<file path="src/rtl/aes_cmd_sequencer_if.sv">
// Command/result bundle between the execute stage, the AES command sequencer
// and the AES core.
interface aes_cmd_sequencer_if #(
  parameter int DATA_W  = 16,
  parameter int BLOCK_W = 128
);
  logic               cmd_valid_i;
  logic [1:0]         cmd_op_i;
  logic               cmd_sel_i;
  logic [DATA_W-1:0]  cmd_wdata_i;
  logic               stall_o;
  logic [DATA_W-1:0]  rdata_o;
  logic               rdata_valid_o;
  logic               err_o;
  logic               aes_start_o;
  logic [BLOCK_W-1:0] aes_key_o;
  logic [BLOCK_W-1:0] aes_data_o;
  logic               aes_done_i;
  logic [BLOCK_W-1:0] aes_result_i;
  logic               busy_o;
  logic               result_ready_o;

  // Pipeline/AES-core side: issues commands, returns the core's completion.
  modport master (
    output cmd_valid_i, cmd_op_i, cmd_sel_i, cmd_wdata_i, aes_done_i, aes_result_i,
    input  stall_o, rdata_o, rdata_valid_o, err_o, aes_start_o, aes_key_o,
           aes_data_o, busy_o, result_ready_o
  );

  // Sequencer side.
  modport slave (
    input  cmd_valid_i, cmd_op_i, cmd_sel_i, cmd_wdata_i, aes_done_i, aes_result_i,
    output stall_o, rdata_o, rdata_valid_o, err_o, aes_start_o, aes_key_o,
           aes_data_o, busy_o, result_ready_o
  );
endinterface

</file>
<file path="src/rtl/aes_cmd_sequencer.sv">
// AES command sequencer: packs FILL words into key/data blocks, launches the
// core on ISSUE, stalls while it runs, and returns the result word by word on FETCH.
module aes_cmd_sequencer #(
  parameter int DATA_W  = 16,
  parameter int BLOCK_W = 128
) (
  input logic                clk,
  input logic                reset,
  aes_cmd_sequencer_if.slave bus
);
  localparam int NWORDS = BLOCK_W / DATA_W;
  localparam int PW     = (NWORDS > 1) ? $clog2(NWORDS) : 1;

  localparam logic [1:0] OP_FILL  = 2'b01;
  localparam logic [1:0] OP_ISSUE = 2'b10;
  localparam logic [1:0] OP_FETCH = 2'b11;

  typedef enum logic [1:0] {IDLE, RUN, DONE} state_t;

  state_t            state_reg, state_next;
  logic [DATA_W-1:0] key_word_reg  [NWORDS];
  logic [DATA_W-1:0] data_word_reg [NWORDS];
  logic [DATA_W-1:0] res_word_reg  [NWORDS];
  logic [PW-1:0]     key_ptr_reg, data_ptr_reg, fetch_ptr_reg;
  logic [DATA_W-1:0] rdata_reg, rdata_next;
  logic              rdata_valid_reg, rdata_valid_next;
  logic              err_reg, err_next;
  logic              start_reg, start_next;

  logic cmd_active, stall, accept;
  logic do_fill, do_issue, do_fetch, fill_key, fill_data, capture;

  function automatic logic [PW-1:0] ptr_inc(input logic [PW-1:0] p);
    return (p == PW'(NWORDS - 1)) ? '0 : p + 1'b1;
  endfunction

  assign cmd_active = bus.cmd_valid_i && (bus.cmd_op_i != 2'b00);
  // Every AES command is held off while the core runs, even in the done cycle.
  assign stall      = cmd_active && (state_reg == RUN);
  assign accept     = cmd_active && !stall;
  assign do_fill    = accept && (bus.cmd_op_i == OP_FILL);
  assign do_issue   = accept && (bus.cmd_op_i == OP_ISSUE);
  assign do_fetch   = accept && (bus.cmd_op_i == OP_FETCH);
  assign fill_key   = do_fill && bus.cmd_sel_i;
  assign fill_data  = do_fill && !bus.cmd_sel_i;
  assign capture    = (state_reg == RUN) && bus.aes_done_i;

  always_ff @(posedge clk) begin
    if (reset) begin
      state_reg       <= IDLE;
      rdata_reg       <= '0;
      rdata_valid_reg <= 1'b0;
      err_reg         <= 1'b0;
      start_reg       <= 1'b0;
    end else begin
      state_reg       <= state_next;
      rdata_reg       <= rdata_next;
      rdata_valid_reg <= rdata_valid_next;
      err_reg         <= err_next;
      start_reg       <= start_next;
    end
  end

  always_comb begin
    state_next       = state_reg;
    rdata_next       = rdata_reg;
    rdata_valid_next = 1'b0;
    err_next         = 1'b0;
    start_next       = do_issue;
    case (state_reg)
      IDLE: begin
        if (do_issue) state_next = RUN;
        if (do_fetch) begin
          rdata_next       = '0;
          rdata_valid_next = 1'b1;
          err_next         = 1'b1;
        end
      end
      RUN: begin
        if (bus.aes_done_i) state_next = DONE;
      end
      DONE: begin
        if (do_issue) state_next = RUN;
        if (do_fetch) begin
          rdata_next       = res_word_reg[fetch_ptr_reg];
          rdata_valid_next = 1'b1;
        end
      end
      default: state_next = IDLE;
    endcase
  end

  always_ff @(posedge clk) begin
    if (reset) begin
      key_ptr_reg   <= '0;
      data_ptr_reg  <= '0;
      fetch_ptr_reg <= '0;
    end else if (do_issue) begin
      key_ptr_reg   <= '0;
      data_ptr_reg  <= '0;
      fetch_ptr_reg <= '0;
    end else begin
      if (fill_key)  key_ptr_reg  <= ptr_inc(key_ptr_reg);
      if (fill_data) data_ptr_reg <= ptr_inc(data_ptr_reg);
      if (do_fetch && state_reg == DONE) fetch_ptr_reg <= ptr_inc(fetch_ptr_reg);
    end
  end

  // Word 0 occupies the least significant DATA_W bits of each block.
  for (genvar gi = 0; gi < NWORDS; gi++) begin : g_word
    always_ff @(posedge clk) begin
      if (reset) begin
        key_word_reg[gi]  <= '0;
        data_word_reg[gi] <= '0;
        res_word_reg[gi]  <= '0;
      end else begin
        if (fill_key && key_ptr_reg == PW'(gi))   key_word_reg[gi]  <= bus.cmd_wdata_i;
        if (fill_data && data_ptr_reg == PW'(gi)) data_word_reg[gi] <= bus.cmd_wdata_i;
        if (capture) res_word_reg[gi] <= bus.aes_result_i[gi*DATA_W +: DATA_W];
      end
    end
    assign bus.aes_key_o[gi*DATA_W +: DATA_W]  = key_word_reg[gi];
    assign bus.aes_data_o[gi*DATA_W +: DATA_W] = data_word_reg[gi];
  end

  assign bus.stall_o        = stall;
  assign bus.rdata_o        = rdata_reg;
  assign bus.rdata_valid_o  = rdata_valid_reg;
  assign bus.err_o          = err_reg;
  assign bus.aes_start_o    = start_reg;
  assign bus.busy_o         = (state_reg == RUN);
  assign bus.result_ready_o = (state_reg == DONE);
endmodule

</file>
<file path="src/flat_wrapper.sv">
// flat-port wrapper written by rule: the top's interface ports become plain ports
module aes_cmd_sequencer_flat 
#(
  parameter int DATA_W  = 16,
  parameter int BLOCK_W = 128
)
  (clk, reset, bus_cmd_valid_i, bus_cmd_op_i, bus_cmd_sel_i, bus_cmd_wdata_i, bus_aes_done_i, bus_aes_result_i, bus_stall_o, bus_rdata_o, bus_rdata_valid_o, bus_err_o, bus_aes_start_o, bus_aes_key_o, bus_aes_data_o, bus_busy_o, bus_result_ready_o);
  aes_cmd_sequencer_if #(.DATA_W(DATA_W), .BLOCK_W(BLOCK_W)) bus_i ();
  input logic clk;
  input logic reset;
  input wire logic [$bits(bus_i.cmd_valid_i)-1:0] bus_cmd_valid_i;
  input wire logic [$bits(bus_i.cmd_op_i)-1:0] bus_cmd_op_i;
  input wire logic [$bits(bus_i.cmd_sel_i)-1:0] bus_cmd_sel_i;
  input wire logic [$bits(bus_i.cmd_wdata_i)-1:0] bus_cmd_wdata_i;
  input wire logic [$bits(bus_i.aes_done_i)-1:0] bus_aes_done_i;
  input wire logic [$bits(bus_i.aes_result_i)-1:0] bus_aes_result_i;
  output wire logic [$bits(bus_i.stall_o)-1:0] bus_stall_o;
  output wire logic [$bits(bus_i.rdata_o)-1:0] bus_rdata_o;
  output wire logic [$bits(bus_i.rdata_valid_o)-1:0] bus_rdata_valid_o;
  output wire logic [$bits(bus_i.err_o)-1:0] bus_err_o;
  output wire logic [$bits(bus_i.aes_start_o)-1:0] bus_aes_start_o;
  output wire logic [$bits(bus_i.aes_key_o)-1:0] bus_aes_key_o;
  output wire logic [$bits(bus_i.aes_data_o)-1:0] bus_aes_data_o;
  output wire logic [$bits(bus_i.busy_o)-1:0] bus_busy_o;
  output wire logic [$bits(bus_i.result_ready_o)-1:0] bus_result_ready_o;
  assign bus_i.cmd_valid_i = bus_cmd_valid_i;
  assign bus_i.cmd_op_i = bus_cmd_op_i;
  assign bus_i.cmd_sel_i = bus_cmd_sel_i;
  assign bus_i.cmd_wdata_i = bus_cmd_wdata_i;
  assign bus_i.aes_done_i = bus_aes_done_i;
  assign bus_i.aes_result_i = bus_aes_result_i;
  assign bus_stall_o = bus_i.stall_o;
  assign bus_rdata_o = bus_i.rdata_o;
  assign bus_rdata_valid_o = bus_i.rdata_valid_o;
  assign bus_err_o = bus_i.err_o;
  assign bus_aes_start_o = bus_i.aes_start_o;
  assign bus_aes_key_o = bus_i.aes_key_o;
  assign bus_aes_data_o = bus_i.aes_data_o;
  assign bus_busy_o = bus_i.busy_o;
  assign bus_result_ready_o = bus_i.result_ready_o;
  aes_cmd_sequencer #(.DATA_W(DATA_W), .BLOCK_W(BLOCK_W)) u_core (.clk(clk), .reset(reset), .bus(bus_i));
endmodule
</file>
<file path="config.mk">
export PLATFORM = asap7
export DESIGN_NAME = aes_cmd_sequencer_flat
export DESIGN_NICKNAME = d
export VERILOG_FILES = /design/src/rtl/aes_cmd_sequencer_if.sv /design/src/rtl/aes_cmd_sequencer.sv /design/src/flat_wrapper.sv
export SDC_FILE = /design/constraint.sdc
export NUM_CORES = 1
export LEC_CHECK = 0
export BUFFER_PORTS_ARGS = -buffer_cell BUFx2_ASAP7_75t_R
export CAP_MARGIN = 40
export CORE_MARGIN = 1.5
export CORE_UTILIZATION = 30
export CORNER = BC
export DETAILED_ROUTE_END_ITERATION = 7
export GPL_TIMING_DRIVEN = 0
export PLACE_DENSITY = 0.51
export SYNTH_ARGS = -nofsm -noshare
export SYNTH_HDL_FRONTEND = slang
export SYNTH_SLANG_ARGS = --single-unit
</file>
<file path="constraint.sdc">
# times in ps, capacitances in fF
create_clock -name clk -period 240 [get_ports clk]
set_input_delay 36 -clock clk [delete_from_list [all_inputs] [get_ports clk]]
set_output_delay 36 -clock clk [all_outputs]
set_load 5 [all_outputs]
</file>
==> results.ini, run 1 <==
[setup_path]
startpoint_type = flop
end_kind = output port
cp_max_fo = 5
arrival_ps = 194
path_class = reg -> out
cp.required_ps = 204

[detailed_routing]
wl_um = 7910
vias_per_cell = 6.72
dr.pass1.iters = 4
wirelength_m2_um = 3210
drc = 0
drtIter0Drc = 251
m4RoutedLength_um = 775
drt.antenna.violating_nets = 0
via_count = 20100
wl_per_cell_um = 2.64
wl_m3_um = 3600

[logic_synthesis]
syn_area_um2 = 246
yosysTopAreaCell = DFFHQNx1
syn_inst = 1829
yosysMostFrequentCell = INVx1
yosys_warnings = 1
synth_cell_types = 38
synth-seq-area-share = 0.495
synth_flop_cell = DFFHQNx1
syn_area_per_cell_um2 = 0.134
synth.area.top_cells = DFFHQNx1, AO22x1, INVx1
synthTopCellsByCount = INVx1, DFFHQNx1, AO22x1
async_flop_share = 0
synth_seq_cells = 417
netlist.area_leader.share = 0.495
synth_nets = 1980

[clocking]
clk_latency_ps = 74
h-tree-depth = 1
cts_tree = done
cts_root_buffer = BUFx8
cts.sinks = 417
numCtsBuffers = 24
clk_pin_slew_worst_paths_ps = 15
cts_buffer_depth = 3

[global_route]
grt_pass1_wl_um = 11400
grt_max_degree = 24
grt.total_usage = 0.0914
grt-ovfl-total = 0
grt_pass1_vias = 18800

[power]
vdd_ir_drop_max_v = 0.00843
pwr_density_cell_nw_per_um2 = 15800
p_sw_frac = 0.234
power.switching_uw = 1210
combPwrFrac = 0.079
pwr-share-clk = 0.403
power_frac_seq = 0.518
internal-power_uw = 3940
p_leak_uw = 0.209

[die]
core_um2 = 810
initial_core_util = 0.303
rows = 105
die_h_um = 31.6
ioPinCount = 429
die_area_um2 = 999
die_w_um = 31.6

[sta]
final_hold_viol_count = 0
finClkSkew_ps = 7.26
fin_ws_ps = 9.76
setup_viol = 0
fin_crit_sh = 0.959
rsz0062_at_grt = false
max_freq_mhz = 4340
worst_pin_slew_ps = 77.1
period_needed_ps = 230
slew_headroom = 0.759
slew_viol_final = 0
hold_ws_ps = 4.46
setup_tns_ps = 0

[placement]
place_area_um2 = 284
gp_congestion = 0.562
preCtsSetupSlack_ps = 2.33
dp_hpwl_um = 5960
port_buffers = 427

[finish]
num_antenna_cells = 0
area_delta_synth_final_pct = 32.8
multi_input_area_um2 = 94.0
nFillCells = 3984
seqCellArea_um2 = 122
fin_nets = 2864
layout-drive-gt1-share = 0.447
design_area_um2 = 326

[job]
max_cap_violations = 0

[hold_path]
hold_path.class = in -> reg

[status]
status = finished clean

## worst paths after layout
| check | from | endpoint | slack [ps] | depth (start not counted) |
|---|---|---|---|---|
| hold / removal | bus_cmd_op_i[1] | u_core.bus.err_o | 4 | 3 |
| setup / recovery | u_core.state_reg[0] | bus_stall_o | 10 | 4 |
| hold reg to reg | u_core.bus.rdata_o[5] | u_core.bus.rdata_o[5] | 36 | 1 |
| setup reg to reg | u_core.data_ptr_reg[0] | u_core.data_word_reg[7][12] | 14 | 7 |
## logic make-up after synthesis
kind of cell	Yosys count	share of synthesized area
buffers and inverters	576	0.123
AOI/OAI and AO/OA	564	0.265
DFF	417	0.495
and+or+nand+nor	268	0.114
xor gates and xnor gates	4	0.00261
## layout by cell type, fill, tap and decap left out, types with 2 or more instances in the layout
master	count
BUFx6f	4
AND5x2	2
AND3x1	14
AO221x1	3
BUFx8	3
AO22x1	163
NAND3x1	3
OAI22x1	3
BUFx3	10
BUFx4f	7
NAND2x1	37
AND4x1	2
AOI22x1	26
BUFx2	986
AND2x2	75
NOR2x1	6
OR3x1	68
INVx3	4
OR4x1	3
BUFx16f	22
AO32x1	46
XNOR2x2	3
OR5x1	2
OA21x2	51
AOI21x1	7
DFFHQNx1	416
AND2x4	2
OAI21x1	114
OR2x2	2
NOR3x1	48
INVx1	433
BUFx12f	2
AO21x1	114
OA211x2	35
## power groups by stage
stage / sequential (uW) / combinational (uW) / clock [uW]
floorplan: 2750 / 167 / 0
global placement: 2750 / 285 / 0
detailed placement: 2750 / 285 / 0
CTS: 2670 / 407 / 2090
global route: 2660 / 425 / 2170
finish: 2660 / 407 / 2080
## stage by stage
step	std cells	total power, uW	util
CTS	2993	5170	0.403
detailed placement	2519	3040	0.351
global route	2994	5250	0.403
finish	2994	5150	0.403
global placement	2519	3040	0.351
floorplan	1829	2920	-
## routing by layer
metal  track usage  share of wire
M7               0              0
M6               0              0
M5          0.0208          0.040
M4          0.0275          0.098
M3           0.181           0.46
M2           0.215           0.41
## layout make-up
cell class	instances	share of cell area
Multi-Input combinational cell	836	0.288
Inverter	434	0.0582
Timing Repair Buffer	858	0.192
Tap cell	263	0.0235
Clock buffer	37	0.0285
Buffer	142	0.0342
Clock inverter	7	0.00268
Sequential cell	417	0.373
## repair_timing
| item | 4_1_cts | 5_1_grt |
|---|---|---|
| gates resized for setup | 2 | 2 |
| endpoints found under the hold margin | 228 | 0 |
| hold buffers | 429 | 0 |
| endpoints found under the setup margin | 1 | 1 |
| setup buffers | 1 | 1 |
| cloned | 0 | 0 |
## critical path: stages (launching register included)
cell and delay [ps]:
DFFHQNx1 43, INVx2 12, AND2x4 19, OA211x2 28, BUFx3 17
Note: power is estimated with default switching activity, not from simulation.
==> run 2, diff against run 1 <==
- REMOVE_ABC_BUFFERS: not set -> 1
- clock period: 240 -> 290 ps (I/O delays scaled with it)
==> run 2 against run 1 <==
Utilization fell by 1.7 points. Count of clock-buffer cells in the layout fell by 5. The run now ends with setup timing unresolved. Worst hold slack got worse by 1.0 ps. Largest cell class unchanged. Critical path type is now in -> reg.
==> results.ini, run 2 (synthesis results as in run 1) <==
[global_route]
grt_pass1_vias = 17300  ; was 18800
grt_pass1_wl_um = 10600  ; was 11400 um
grt-ovfl-total = 0  ; unchanged
grt.total_usage = 0.0841  ; was 0.0914
grt_max_degree = 84  ; was 24

[finish]
area_delta_synth_final_pct = 27.0  ; was 32.8%
post-route-util = 0.385  ; was 0.403
nFillCells = 3895  ; was 3984
final_cell_mix = BUFx2, INVx1, DFFHQNx1  ; unchanged
num_antenna_cells = 0  ; unchanged
layout-drive-gt1-share = 0.400  ; was 0.447
final_common_cell = BUFx2  ; unchanged
fin_nets = 2643  ; was 2864
finalNonFillerCells = 2770  ; was 2994

[sta]
slew_headroom = 0.473  ; was 0.759
setup_viol = 94  ; was 0
fin_crit_sh = 1.07
rsz0062_at_grt = false  ; unchanged
fin_ws_ps = -21.7  ; was 9.76 ps
worst_pin_slew_ps = 169  ; was 77.1 ps
slew_viol_final = 0  ; unchanged
final_hold_viol_count = 0  ; unchanged
period_needed_ps = 312
hold_ws_ps = 3.42  ; was 4.46 ps
setup_tns_ps = -779  ; was 0 ps
finClkSkew_ps = 9.09  ; was 7.26 ps
max_freq_mhz = 3210

[clocking]
clk_pin_slew_worst_paths_ps = 18  ; was 15 ps
numCtsBuffers = 23  ; was 24
h-tree-depth = 1  ; unchanged
cts.sinks = 417  ; unchanged
clk_latency_ps = 74  ; about the same
cts_root_buffer = BUFx8  ; unchanged
cts_buffer_depth = 3  ; unchanged
cts_tree = done  ; unchanged
post_cts.repair.setup_buffers = 0  ; was 1

[hold_path]
hold_path.class = in -> reg  ; unchanged

[status]
status = complete, but fails checks  ; was finished clean
violations = setup timing

[setup_path]
crit_buf_inv = 6  ; was 2
cpMostUsedCell = BUFx16f
path_cells = BUFx4, BUFx16f, INVx3, AND3x4, BUFx16f, BUFx16f, AO22x1, BUFx2  ; was INVx2, AND2x4, OA211x2, BUFx3
critical-path-top-delay-family = buffers and inverters  ; was flip-flops
startpoint_type = input port  ; was flop
cp.required_ps = 351  ; was 204 ps
max_stage_delay_ps = 45  ; was 43 ps
critPathSlowestCell = INVx3  ; was DFFHQNx1
arrival_ps = 373  ; was 194 ps
end_kind = flop  ; was output port
cp_max_fo = 83  ; was 5
path_class = in -> reg  ; was reg -> out

[power]
vdd_ir_drop_max_v = 0.00479  ; was 0.00843 V
p_leak_uw = 0.199  ; was 0.209 uW
power.switching_uw = 965  ; was 1210 uW
totalPowerFinal_uw = 4170  ; was 5150 uW
combPwrFrac = 0.074  ; was 0.079
p_sw_frac = 0.232  ; was 0.234
power_frac_seq = 0.529  ; was 0.518
pwr_density_cell_nw_per_um2 = 13300  ; was 15800 nW/um^2
internal-power_uw = 3200  ; was 3940 uW
pwr-share-clk = 0.397  ; was 0.403

[die]
initial_core_util = 0.303  ; unchanged
die_w_um = 31.6  ; unchanged
ioPinCount = 429  ; unchanged
die_area_um2 = 999  ; unchanged
core_um2 = 810  ; unchanged
rows = 105  ; unchanged
die_h_um = 31.6  ; unchanged

[placement]
gp_congestion = 0.543  ; was 0.562
dp.cells = 2397  ; was 2519
dp_hpwl_um = 5150  ; was 5960 um
port_buffers = 428  ; was 427

[detailed_routing]
m4RoutedLength_um = 906  ; was 775 um
wl_per_cell_um = 2.63  ; was 2.64 um
top_layer_used = M6  ; was M5
vias_per_cell = 6.88  ; was 6.72
wl_m3_um = 3130  ; was 3600 um
drt.antenna.violating_nets = 0  ; unchanged
via_count = 19100  ; was 20100
drc = 0  ; unchanged
drtIter0Drc = 380  ; was 251
wirelength_m2_um = 3080  ; was 3210 um
wl_um = 7290  ; was 7910 um
dr.pass1.iters = 4  ; unchanged

[job]
max_cap_violations = 0  ; unchanged

-- run 2: path summary, 6_finish.rpt --
path / startpoint / to / slack (ps) / cells past startpoint
max reg2reg: flop / u_core.bus.rdata_o[12] / 13 / 6
max: reset / u_core.res_word_reg[7][14] / -22 / 8
min reg2reg: u_core.bus.rdata_o[5] / u_core.bus.rdata_o[5] / 36 / 1
min: bus_cmd_wdata_i[2] / u_core.key_word_reg[0][2] / 3 / 2
-- run 2: power by group through the flow --
stage | clock [uW] | combinational [uW] | sequential (uW)
floorplan | 0 | 92.5 | 2280
global placement | 0 | 215 | 2280
detailed placement | 0 | 222 | 2280
CTS | 1680 | 303 | 2210
global route | 1740 | 321 | 2200
finish | 1650 | 307 | 2200
-- run 2: layout make-up --
| class | instances | area (um^2) | area share |
|---|---|---|---|
| clock buffers | 32 | 8.65 | 0.0277 |
| multi-input cells | 836 | 94.2 | 0.302 |
| clock inverters | 8 | 0.685 | 0.00220 |
| inverters | 434 | 19.0 | 0.0610 |
| flip-flops and latches | 417 | 122 | 0.390 |
| well taps | 263 | 7.67 | 0.0246 |
| repair buffers | 780 | 60.2 | 0.193 |
-- run 2: what timing repair did --
action / in CTS / in global routing
resized for setup: 2 / 5
hold buffers: 320 / 13
pin swaps: 0 / 1
endpoints found under the setup margin: 66 / 163
endpoints found under the hold margin: 135 / 14
-- run 2: routing by layer --
metal | track usage | vias up
M1 | - | 7300
M2 | 0.206 | 10400
M3 | 0.154 | 1146
M4 | 0.0389 | 194
M5 | 0.0125 | 2
M6 | 0 | 0
M7 | 0 | -
-- run 2: per-stage QoR --
| stage | instance area, um^2 | worst slack (ps) |
|---|---|---|
| 2_1_floorplan | 234 | -113 |
| 3_3_place_gp | 273 | -631 |
| 3_5_place_dp | 278 | -95.4 |
| 4_1_cts | 311 | 3.11 |
| 5_1_grt | 312 | 0.0154 |
| 6_report | 312 | -21.7 |
